<file path="src/rtl/y86_pkg.sv">
// Shared definitions for the Y86-64 instruction-memory loader.
package y86_pkg;

  localparam int unsigned LEN_W = 16;

  typedef enum logic [2:0] {
    ST_IDLE   = 3'd0,
    ST_HDR_LO = 3'd1,
    ST_HDR_HI = 3'd2,
    ST_LOAD   = 3'd3,
    ST_CSUM   = 3'd4,
    ST_DONE   = 3'd5,
    ST_ERR    = 3'd6
  } ld_state_t;

endpackage

</file>
<file path="src/rtl/imem_loader_ctrl.sv">
// Loader FSM: frame parsing, length bound check and running XOR checksum.
module imem_loader_ctrl
  import y86_pkg::*;
#(
  parameter int unsigned MEM_BYTES = 1024
) (
  input  logic             clk,
  input  logic             rst_n,
  input  logic             start,
  input  logic             in_valid,
  input  logic [7:0]       in_byte,
  input  logic [LEN_W-1:0] byte_count,
  output logic             in_ready,
  output logic             load_wr,
  output logic             load_start,
  output logic             done,
  output logic             err,
  output logic             core_run
);

  ld_state_t        state;
  ld_state_t        next_state;
  logic [LEN_W-1:0] len;
  logic [7:0]       csum;
  logic             xfer;
  logic [LEN_W-1:0] hdr_len;

  assign xfer    = in_valid && in_ready;
  assign hdr_len = {in_byte, len[7:0]};

  always_ff @(posedge clk or negedge rst_n) begin
    if (!rst_n) begin
      state <= ST_IDLE;
    end else begin
      state <= next_state;
    end
  end

  always_comb begin
    next_state = state;
    case (state)
      ST_IDLE, ST_DONE, ST_ERR: begin
        if (start) next_state = ST_HDR_LO;
      end
      ST_HDR_LO: begin
        if (xfer) next_state = ST_HDR_HI;
      end
      ST_HDR_HI: begin
        if (xfer) begin
          if (hdr_len == '0 || 32'(hdr_len) > MEM_BYTES) next_state = ST_ERR;
          else                                           next_state = ST_LOAD;
        end
      end
      ST_LOAD: begin
        // byte_count is the pre-increment value, so the last byte is at len-1.
        if (xfer && (byte_count + LEN_W'(1)) == len) next_state = ST_CSUM;
      end
      ST_CSUM: begin
        if (xfer) next_state = (in_byte == csum) ? ST_DONE : ST_ERR;
      end
      default: next_state = ST_IDLE;
    endcase
  end

  always_comb begin
    in_ready   = 1'b0;
    load_wr    = 1'b0;
    load_start = 1'b0;
    done       = 1'b0;
    err        = 1'b0;
    core_run   = 1'b0;
    case (state)
      ST_IDLE:   load_start = start;
      ST_HDR_LO: in_ready = 1'b1;
      ST_HDR_HI: in_ready = 1'b1;
      ST_LOAD: begin
        in_ready = 1'b1;
        load_wr  = in_valid;
      end
      ST_CSUM:   in_ready = 1'b1;
      ST_DONE: begin
        done       = 1'b1;
        core_run   = 1'b1;
        load_start = start;
      end
      ST_ERR: begin
        err        = 1'b1;
        load_start = start;
      end
      default: ;
    endcase
  end

  always_ff @(posedge clk or negedge rst_n) begin
    if (!rst_n) begin
      len  <= '0;
      csum <= '0;
    end else begin
      if (load_start) csum <= '0;
      if (xfer && state == ST_HDR_LO) len[7:0]  <= in_byte;
      if (xfer && state == ST_HDR_HI) len[15:8] <= in_byte;
      if (load_wr) csum <= csum ^ in_byte;
    end
  end

endmodule

</file>
<file path="src/rtl/imem_loader.sv">
// Streams a framed program image into instruction memory, one registered
// byte write per payload byte, and releases the core only after a good load.
module imem_loader
  import y86_pkg::*;
#(
  parameter int unsigned      MEM_BYTES = 1024,
  parameter int unsigned      ADDR_W    = 64,
  parameter longint unsigned  BASE_ADDR = 0
) (
  input  logic              clk,
  input  logic              rst_n,
  input  logic              start,
  input  logic              in_valid,
  input  logic [7:0]        in_byte,
  output logic              in_ready,
  output logic              mem_we,
  output logic [ADDR_W-1:0] mem_addr,
  output logic [7:0]        mem_wdata,
  output logic [15:0]       byte_count,
  output logic              core_run,
  output logic              done,
  output logic              err
);

  logic load_wr;
  logic load_start;

  imem_loader_ctrl #(
    .MEM_BYTES(MEM_BYTES)
  ) u_ctrl (
    .clk        (clk),
    .rst_n      (rst_n),
    .start      (start),
    .in_valid   (in_valid),
    .in_byte    (in_byte),
    .byte_count (byte_count),
    .in_ready   (in_ready),
    .load_wr    (load_wr),
    .load_start (load_start),
    .done       (done),
    .err        (err),
    .core_run   (core_run)
  );

  // Address/data hold their last value between writes; only mem_we pulses.
  always_ff @(posedge clk or negedge rst_n) begin
    if (!rst_n) begin
      mem_we     <= 1'b0;
      mem_addr   <= ADDR_W'(BASE_ADDR);
      mem_wdata  <= '0;
      byte_count <= '0;
    end else begin
      mem_we <= load_wr;
      if (load_start) begin
        byte_count <= '0;
      end else if (load_wr) begin
        mem_addr   <= ADDR_W'(BASE_ADDR) + ADDR_W'(byte_count);
        mem_wdata  <= in_byte;
        byte_count <= byte_count + 16'd1;
      end
    end
  end

endmodule
</file>
<file path="config.mk">
export PLATFORM = asap7
export DESIGN_NAME = imem_loader
export DESIGN_NICKNAME = d
export VERILOG_FILES = /design/src/rtl/y86_pkg.sv /design/src/rtl/imem_loader_ctrl.sv /design/src/rtl/imem_loader.sv
export SDC_FILE = /design/constraint.sdc
export NUM_CORES = 1
export LEC_CHECK = 0
export BUFFER_PORTS_ARGS = -buffer_cell BUFx2_ASAP7_75t_R
export CORE_MARGIN = 0.5
export CORE_UTILIZATION = 40
export CORNER = WC
export CTS_BUF_LIST = BUFx4_ASAP7_75t_R
export CTS_CLUSTER_DIAMETER = 15
export DETAILED_ROUTE_END_ITERATION = 16
export PLACE_DENSITY = 0.61
export SLEW_MARGIN = 10
export SYNTH_ARGS = -nofsm -noshare
export SYNTH_HDL_FRONTEND = slang
export SYNTH_SLANG_ARGS = --single-unit
</file>
<file path="constraint.sdc">
# times in ps, capacitances in fF
create_clock -name clk -period 1417 [get_ports clk]
set_input_delay 283.4 -clock clk [delete_from_list [all_inputs] [get_ports clk]]
set_output_delay 283.4 -clock clk [all_outputs]
set_load 2 [all_outputs]
</file>
==> key figures, run 1 <==
Status
  – Outcome: complete, no violations

Flow run
  – Max-cap violations: 0

Die
  – Initial core utilization: 40.65%
  – Die Wd: 13.30 um
  – Cell row count: 45
  – Die area: 176.9 um^2
  – CORE AREA: 148.9 um^2
  – # IOs: 105
  – Die H: 13.30 um

GRT
  – First-pass GRT wire length: 1.834 mm
  – Grt total ovfl: 0
  – GRT Total Usage: 8.127%
  – Pin count of the biggest net entering global routing: 53
  – Vias in the first global route: 3888

Setup path
  – CP Capture Type: output pin
  – Critical path launch point type: flip-flop
  – Worst EP required: 1134 ps
  – Crit Path Class: flip-flop to output pin
  – CP max FO: 12
  – Crit-path cells: INVx1 > AND3x1 > BUFx2
  – Slowest cell delay on critical path: 149 ps
  – CP startpoint: u_ctrl.state[0]
  – Buffers plus inverters on the worst setup path: 2
  – Slowest CP cell: DFFASRHQNx1
  – WP data arrival: 443 ps
  – Critical R2R Launch: byte_count[0]
  – Critical path's top delay family: flip-flops

Yosys
  – Synthesized area: 60.54 um^2
  – Syn Area/Cell: 0.1325 um^2
  – Sequential area share after synthesis: 42.58%
  – Top-area cell type share of the netlist area: 42.58%
  – Area contributors post-synth: DFFASRHQNx1, BUFx2, XNOR2x2
  – Cells after synthesis: 457
  – Main synth FF type: DFFASRHQNx1
  – Top-count cell post-synth: BUFx2
  – FFs w/ async S/R, synth: 100.0%
  – Area leader, netlist: DFFASRHQNx1
  – Synthesized flop and latch total: 68
  – Synth cell types: 29
  – Most frequent cells after synthesis: BUFx2, DFFASRHQNx1, INVx1, AO21x1, NAND2x1
  – Syn. warnings: 1

CTS
  – Number of clock sinks: 68
  – Post-CTS Setup Repair Bufs: 0
  – Resized cells post-CTS: 0
  – CTS tree: built
  – Clock buffer depth: 2
  – Clock insertion delay at the later pin of the skew report: 92 ps
  – Clock root buffer: BUFx4
  – CTS Buf Count: 9
  – H-tree Lvls: 3
  – # hold bufs at CTS: 0
  – Clock slew seen by the registers of the worst setup and hold paths: 32 ps

Worst hold path
  – Worst hold path startpoint: mem_wdata[0]
  – HP Class: flip-flop to flip-flop

Pwr
  – Final Power: 0.2328 mW
  – Static Leak: 600.6 nW
  – Power density cells: 3415 mW/mm^2
  – VDD IR max: 0.0006439 V

Route
  – M3 WL: 534 um
  – Detailed Route WL: 1.128 mm
  – Post-DRT Antenna Nets: 0
  – # DRC: 0
  – First-pass DRT Iterations: 2
  – Wire length per cell: 1.714 um
  – DRT M2 WL: 451 um
  – Routed via count: 4152
  – Routed length on M4: 95 um
  – DRT iter0 DRCs: 63
  – Routed vias/inst: 6.310

Timing
  – Final Hold Viols: 0
  – Slew @ Worst Pin: 222.8 ps
  – Slew HR: 30.38%
  – TNS Setup: 0 ps
  – Crit path time final: 726.1 ps
  – Unrepaired setup endpoints after global routing: no
  – Fmax: 1377 MHz
  – Final Skew: 6.216 ps
  – Final worst-path cycle share: 51.25%
  – Max Slew Vio Count: 0
  – Final setup fails: 0

Final layout
  – Filler cells: 822
  – Area Overhead vs Synth: 12.60%
  – Area of the multi-input gates: 26.55 um^2
  – Layout Nets: 575
  – Sequential cell area: 25.78 um^2
  – Fraction of layout cells with a size suffix above 1: 27.29%
  – Final Cell Area: 68.16 um^2
  – # diodes: 0

Placed design
  – RePlAce Congestion: 0.5294
  – Post-DP HPWL: 797.6 um
  – Port bufs: 56
  – Placed cell areas: 66.82 um^2
-- final timing paths --
| path | to | slack [ps] | cells past startpoint |
|---|---|---|---|
| setup / recovery | core_run | 691 | 3 |
| hold reg to reg | mem_wdata[0] | 84 | 1 |
| hold / removal | mem_wdata[0] | 84 | 1 |
| setup reg to reg | u_ctrl.state[2] | 779 | 7 |
| min in group asynchronous | mem_addr[4] | 214 | 1 |
| max in group asynchronous | u_ctrl.csum[2] | 1006 | 2 |
-- registers in the layout, summed over array words and instances, names as in the netlist --
name          cells
mem_wdata         8
mem_we            1
u_ctrl.csum       8
u_ctrl.state      3
u_ctrl.len       16
byte_count       16
mem_addr         16
-- per-layer routing --
metal	vias to the layer above	global-route usage (%)	part of all wire [%]
M1	1536	-	-
M2	2300	19.36	40
M3	256	15.18	47
M4	60	2.132	8.4
M5	0	3.464	4.1
M6	0	0	0
M7	-	0	0
-- placed cells by master (no fill, tap or decap) --
cell,count
OA21x2,23
INVx1,56
OR4x1,12
OR3x1,14
AOI21x1,9
XNOR2x2,24
AND2x2,12
DFFASRHQNx1,68
AOI22x1,1
AO21x1,40
AND4x1,5
AO22x1,1
TIEHIx1,68
OA211x2,5
BUFx3,1
XOR2x2,7
AO221x1,2
AND3x1,12
NOR2x1,24
MAJx2,1
OR2x2,8
AO32x1,7
OR5x1,1
BUFx5,1
BUFx4,9
AND5x1,1
OAI21x1,16
NAND2x1,25
TIELOx1,48
INVx2,7
OAI22x1,3
BUFx2,56
INVx3,1
-- logic make-up after synthesis --
| group | count (synthesis) | synth area share (%) |
|---|---|---|
| AO/OA/AOI/OAI | 107 | 18.45 |
| AND/OR/NAND/NOR | 114 | 16.98 |
| buffers and inverters | 134 | 13.42 |
| flip-flops | 68 | 42.58 |
| adder cells (fa/ha/maj) | 1 | 0.2168 |
| other | 2 | 0.1445 |
| XOR/XNOR | 31 | 8.213 |
-- metrics by stage --
stage	utilization [%]	cells	setup slack [ps]	hold WS (ps)
after floorplan	-	571	787.8	80.00
after global placement	44.87	642	665.3	84.95
after detailed placement	44.87	642	661.7	85.51
after CTS	45.77	658	690.1	85.47
after global routing	45.77	658	676.1	86.67
final	45.77	658	690.9	83.93
-- layout make-up --
| cell class | count | share of cell area, % |
|---|---|---|
| multi-input cells | 253 | 38.95 |
| flip-flops and latches | 68 | 37.82 |
| tie cells | 116 | 7.444 |
| repair buffers | 58 | 6.289 |
| well taps | 90 | 3.850 |
| inverters | 57 | 3.679 |
| clock buffers | 9 | 1.348 |
| clock inverters | 7 | 0.6203 |
-- where the power goes --
group	switching, mW	total [mW]	internal (mW)
Sequential	0.0197	0.0882	0.0684
Combinational	0.0548	0.119	0.0637
Clock	0.0157	0.0257	0.0100
Total	0.0901	0.233	0.142
Note: power is estimated with default switching activity, not from simulation.
==> inputs of run 2 (changes only) <==
==> constraint.sdc (replaced) <==
# times in ps, capacitances in fF
create_clock -name clk -period 730 [get_ports clk]
set_input_delay 146 -clock clk [delete_from_list [all_inputs] [get_ports clk]]
set_output_delay 146 -clock clk [all_outputs]
set_load 2 [all_outputs]
==> run 2 against run 1 <==
Total power increased by 94%. Die area is the same. Highest routed layer unchanged. Design area up 0.32%. Via count down 0.79%.
==> key figures, run 2 (synthesis results as in run 1) <==
Setup path
  – Slowest cell delay on critical path: 126 ps (-23 ps)
  – Worst EP required: 786 ps (-348 ps)
  – WP data arrival: 667 ps (+225 ps)
  – Critical path's top delay family: simple AND/OR/NAND/NOR gates
  – R2R setup slack: 118 ps (-661 ps)
  – CP max FO: 6 (-6)
  – Crit-path cells: OR5x1 > OR4x1 > OR3x1 > OR2x2 > AO221x1 > OR4x1 > OAI21x1
  – CP Capture Type: flip-flop
  – Slowest CP cell: DFFASRHQNx1
  – Buffers plus inverters on the worst setup path: 0 (-2)
  – Critical path launch point type: flip-flop
  – Crit Path Class: flip-flop to flip-flop
  – Crit-path most repeated cell: OR4x1

Route
  – Post-DRT Antenna Nets: 0 (unchanged)
  – Detailed Route WL: 1.132 mm (+0.35%)
  – Wire length per cell: 1.718 um (+0.20%)
  – Routed via count: 4119 (-0.79%)
  – M3 WL: 536 um (+0.37%)
  – Routed vias/inst: 6.250 (-0.95%)
  – DRT iter0 DRCs: 78 (+24%)
  – # DRC: 0 (unchanged)
  – First-pass DRT Iterations: 2 (unchanged)
  – Routed length on M4: 94 um (-1.1%)
  – DRT M2 WL: 456 um (+1.1%)

Final layout
  – Util after Layout: 45.91% (+0.15 points)
  – Biggest regs: byte_count (16), mem_addr (16), u_ctrl.len (16)
  – # diodes: 0 (unchanged)
  – Final Non-Filler Cells: 659 (+0.15%)
  – Fraction of layout cells with a size suffix above 1: 27.42% (+0.13 points)
  – Layout Nets: 580 (+0.87%)
  – Area Overhead vs Synth: 12.96%
  – Commonest non-fill, non-tap cells in the layout: DFFASRHQNx1, TIEHIx1, BUFx2

CTS
  – H-tree Lvls: 3 (unchanged)
  – CTS Buf Count: 9 (unchanged)
  – Clock buffer depth: 2 (unchanged)
  – Post-CTS Setup Repair Bufs: 0 (unchanged)
  – Clock root buffer: BUFx4
  – Number of clock sinks: 68 (unchanged)
  – Resized cells post-CTS: 0 (unchanged)
  – Clock slew seen by the registers of the worst setup and hold paths: 30 ps (-2 ps)
  – Clock insertion delay at the later pin of the skew report: 91 ps (about the same)
  – # hold bufs at CTS: 0 (unchanged)
  – CTS tree: built

Placed design
  – Setup WS pre-CTS: 123.2 ps (-538.5 ps)
  – RePlAce Congestion: 0.5244 (-0.94%)
  – Post-DP HPWL: 821.8 um (+3.0%)
  – Port bufs: 56 (unchanged)
  – Dpl cells: 647 (+0.78%)

GRT
  – Pin count of the biggest net entering global routing: 53 (unchanged)
  – Grt total ovfl: 0 (unchanged)
  – First-pass GRT wire length: 1.835 mm (about the same)
  – Vias in the first global route: 3869 (-0.49%)
  – GRT Total Usage: 8.183% (+0.056 points)

Timing
  – Slew HR: 31.60% (+1.2 points)
  – Final worst-path cycle share: 83.78%
  – Fmax: 1635 MHz
  – Final setup fails: 0 (unchanged)
  – Final Hold Viols: 0 (unchanged)
  – Post-layout worst setup margin: 118.4 ps (-572.5 ps)
  – Unrepaired setup endpoints after global routing: no
  – TNS Setup: 0 ps (unchanged)
  – Final Skew: 5.364 ps (-0.8521 ps)
  – Max Slew Vio Count: 0 (unchanged)
  – Slew @ Worst Pin: 218.9 ps (-3.907 ps)
  – Crit path time final: 611.6 ps

Status
  – Outcome: complete, no violations

Pwr
  – Sw Pwr: 0.1729 mW (+92%)
  – VDD IR max: 0.001477 V (+130%)
  – Sw Share: 38.20% (-0.52 points)
  – Combinational power share: 52.4% (+1.3 points)
  – Clk pwr share: 10.6% (-0.4 points)
  – Internal: 0.2791 mW (+96%)
  – Final Power: 0.4526 mW (+94%)
  – Power density cells: 6620 mW/mm^2 (+94%)
  – Seq pwr share: 37.0% (-0.9 points)
  – Static Leak: 606.0 nW (+0.91%)

Die
  – Initial core utilization: 40.65% (unchanged)
  – CORE AREA: 148.9 um^2 (unchanged)
  – Die Wd: 13.30 um (unchanged)
  – Cell row count: 45 (unchanged)
  – Die area: 176.9 um^2 (unchanged)
  – # IOs: 105 (unchanged)
  – Die H: 13.30 um (unchanged)

Worst hold path
  – HP Class: input port to async pin

Flow run
  – Max-cap violations: 0 (unchanged)
==> run 2: cell types whose count changed in the layout (fill, tap and decap cells not counted) <==
cell,delta
BUFx4,+2
INVx3,-1
INVx2,-5
BUFx2,+4
BUFx3,+1
==> run 2: stage by stage <==
| step | cell area [um^2] | hold slack (ps) |
|---|---|---|
| after global placement | 67.20 | 83.93 |
| after detailed placement | 67.20 | 84.65 |
| after CTS | 68.38 | 84.18 |
| final | 68.38 | 84.12 |
| after floorplan | 65.52 | 80.00 |
| after global routing | 68.38 | 84.10 |
==> run 2: layout make-up <==
| type | instances | area, um^2 |
|---|---|---|
| Fill cell | 801 | 80.55 |
| Multi-Input combinational cell | 253 | 26.55 |
| Inverter | 57 | 2.508 |
| Clock buffer | 11 | 1.123 |
| Tap cell | 90 | 2.624 |
| Timing Repair Buffer | 63 | 4.666 |
| Sequential cell | 68 | 25.78 |
| Tie cell | 116 | 5.074 |
| Clock inverter | 1 | 0.05832 |
==> run 2: final timing paths <==
kind / from / to / depth (start not counted)
setup / recovery: byte_count[1] / u_ctrl.state[2] / 7
hold / removal: rst_n / mem_addr[2] / 1
setup reg to reg: byte_count[1] / u_ctrl.state[2] / 7
hold reg to reg: mem_wdata[7] / mem_wdata[7] / 1
max in group asynchronous: rst_n / u_ctrl.len[12] / 2
min in group clk: mem_wdata[7] / mem_wdata[7] / 1
==> run 2: worst reg2reg max path: stages (launching register included) <==
cell and delay [ps]:
DFFASRHQNx1 126, OR5x1 107, OR4x1 86, OR3x1 70
OR2x2 43, AO221x1 45, OR4x1 75, OAI21x1 24
==> run 2: power by group through the flow <==
stage / sequential, mW / clock [mW] / combinational (mW)
finish: 0.167 / 0.0480 / 0.237
global route: 0.170 / 0.0520 / 0.250
CTS: 0.167 / 0.0491 / 0.238
detailed placement: 0.169 / 0 / 0.237
global placement: 0.169 / 0 / 0.235
floorplan: 0.162 / 0 / 0.204
==> run 2: per-layer routing <==
layer	global-route usage, %	up-vias	share of wire (%)
M3	15.94	247	47
M2	18.57	2270	40
M4	2.715	60	8.3
M1	-	1542	-
M5	3.020	0	3.9
M6	0	0	0
M7	0	-	0
==> inputs of run 3 (changes only) <==
==> constraint.sdc (replaced) <==
# times in ps, capacitances in fF
create_clock -name clk -period 565 [get_ports clk]
set_input_delay 113 -clock clk [delete_from_list [all_inputs] [get_ports clk]]
set_output_delay 113 -clock clk [all_outputs]
set_load 2 [all_outputs]
==> run 3 against run 2 <==
Fmax up 11%. Worst hold slack worse by 36 ps. Sequential power rose by 27%. Largest power group unchanged. Highest routed layer unchanged.
==> key figures, run 3 (synthesis results as in run 1) <==
Die
  – Cell row count: 45 (unchanged)
  – Die H: 13.30 um (unchanged)
  – Die Wd: 13.30 um (unchanged)
  – # IOs: 105 (unchanged)
  – CORE AREA: 148.9 um^2 (unchanged)
  – Die area: 176.9 um^2 (unchanged)
  – Initial core utilization: 40.65% (unchanged)

Final layout
  – Sequential cell area: 25.78 um^2 (unchanged)
  – Layout Nets: 599 (+3.3%)
  – Area Overhead vs Synth: 16.28%
  – Fraction of layout cells with a size suffix above 1: 30.24% (+2.8 points)
  – Most common cell after layout, fill and taps aside: BUFx2
  – Commonest non-fill, non-tap cells in the layout: BUFx2, DFFASRHQNx1, TIEHIx1
  – # diodes: 0 (unchanged)
  – Util after Layout: 47.26% (+1.4 points)
  – Area of the multi-input gates: 26.55 um^2 (unchanged)
  – Filler cells: 847 (+5.7%)
  – Biggest regs: byte_count (16), mem_addr (16), u_ctrl.len (16)

Timing
  – Slew @ Worst Pin: 229.8 ps (+10.88 ps)
  – Crit path time final: 550.3 ps (-61.27 ps)
  – Fmax: 1817 MHz (+11%)
  – Final Hold Viols: 0 (unchanged)
  – Unrepaired setup endpoints after global routing: yes
  – Final worst-path cycle share: 97.40% (+14 points)
  – Max Slew Vio Count: 0 (unchanged)
  – Slew HR: 28.20% (-3.4 points)
  – Min Hold Slack: 47.63 ps (-36.49 ps)
  – Final setup fails: 0 (unchanged)
  – Final Skew: 7.578 ps (+2.214 ps)

Route
  – Wire length per cell: 1.707 um (-0.64%)
  – Detailed Route WL: 1.164 mm (+2.8%)
  – DRT iter0 DRCs: 85 (+9.0%)
  – Post-DRT Antenna Nets: 0 (unchanged)
  – # DRC: 0 (unchanged)
  – Routed vias/inst: 6.106 (-2.3%)
  – Routed via count: 4164 (+1.1%)
  – First-pass DRT Iterations: 3 (+1)

Setup path
  – CP max FO: 5 (-1)
  – R2R setup slack: 15 ps (-104 ps)
  – WP data arrival: 606 ps (-61 ps)
  – Worst EP required: 621 ps (-165 ps)
  – Critical path launch point type: flip-flop
  – Crit Path Class: flip-flop to flip-flop
  – CP Capture Type: flip-flop

Placed design
  – Post-DP HPWL: 868.5 um (+5.7%)
  – RePlAce Congestion: 0.5496 (+4.8%)
  – Port bufs: 56 (unchanged)

GRT
  – Vias in the first global route: 3941 (+1.9%)
  – Grt total ovfl: 0 (unchanged)
  – GRT Total Usage: 8.241% (+0.058 points)
  – First-pass GRT wire length: 1.861 mm (+1.4%)
  – Pin count of the biggest net entering global routing: 53 (unchanged)

Pwr
  – Static Leak: 641.8 nW (+5.9%)
  – Power density cells: 8515 mW/mm^2 (+29%)
  – VDD IR max: 0.001826 V (+24%)

CTS
  – H-tree Lvls: 3 (unchanged)
  – Number of clock sinks: 68 (unchanged)
  – Clock slew seen by the registers of the worst setup and hold paths: 37 ps (+7 ps)
  – Clock buffer depth: 2 (unchanged)
  – Clock insertion delay at the later pin of the skew report: 93 ps (+2 ps)
  – CTS tree: built
  – CTS Buf Count: 9 (unchanged)
  – Resized cells post-CTS: 0 (unchanged)
  – Clock root buffer: BUFx4

Status
  – Outcome: complete, no violations

Flow run
  – Max-cap violations: 0 (unchanged)

Worst hold path
  – HP Class: input port to async pin
-- run 3: cell types whose count changed in the layout (fill, tap and decap cells not counted) --
| cell | delta |
|---|---|
| BUFx2 | +19 |
| BUFx3 | -1 |
| BUFx4 | -2 |
| BUFx6f | +1 |
| CKINVDCx5p33 | +1 |
| INVx3 | +2 |
| INVx5 | +3 |
-- run 3: stage by stage --
stage / instance area, um^2 / total power [mW] / worst slack, ps / cells / TNS (ps)
finish: 70.39 / 0.5994 / 14.67 / 682 / 0
CTS: 70.32 / 0.6028 / 13.56 / 681 / 0
global placement: 68.57 / 0.5277 / 28.36 / 665 / 0
global route: 70.39 / 0.6247 / -1.067 / 682 / -1.399
floorplan: 65.52 / 0.4728 / 1.644 / 571 / 0
detailed placement: 68.57 / 0.5311 / 21.38 / 665 / 0
-- run 3: critical path: stages, from the launching register on --
cell	delay, ps
DFFASRHQNx1	100
OR5x1	98
OR2x2	55
XNOR2x2	49
XNOR2x2	53
OR4x1	59
OR4x1	75
OAI21x1	23
-- run 3: area by class of cell --
| class | instances | area share [%] |
|---|---|---|
| multi-input combinational | 253 | 37.72 |
| tie | 116 | 7.208 |
| tap | 90 | 3.728 |
| timing repair buffer | 82 | 8.679 |
| inverter | 57 | 3.563 |
| sequential | 68 | 36.62 |
| clock inverter | 7 | 1.181 |
| clock buffer | 9 | 1.305 |
-- run 3: path summary, 6_finish.rpt --
| check | endpoint | depth (start not counted) | startpoint |
|---|---|---|---|
| worst max-delay path | u_ctrl.state[2] | 7 | byte_count[3] |
| worst min-delay path | byte_count[3] | 1 | rst_n |
| worst max register to register | u_ctrl.state[2] | 7 | byte_count[3] |
| worst min register to register | mem_wdata[7] | 1 | mem_wdata[7] |
| max in group asynchronous | byte_count[6] | 2 | rst_n |
| min in group clk | u_ctrl.len[7] | 2 | in_byte[7] |
-- run 3: report_power, final --
| part | total, mW | internal, mW | switching (mW) |
|---|---|---|---|
| Combinational | 0.315 | 0.165 | 0.150 |
| Sequential | 0.212 | 0.171 | 0.0404 |
| Clock | 0.0722 | 0.0278 | 0.0444 |
-- run 3: metal layers --
metal  vias to the layer above  routed length [um]  GRT usage [%]  part of all wire (%)
M7                           -                   0              0                     0
M2                        2282                 485          19.52                    42
M4                          54                  72          1.616                   6.2
M3                         244                 562          16.23                    48
M6                           0                   0              0                     0
M5                           0                  42          3.020                   3.6
M1                        1584                   -              -                     -
-- run 3: timing repair --
item / in CTS / in global routing
setup buffers: 0 / 1
hold buffers: 0 / 0
endpoints found under the setup margin: 0 / 3
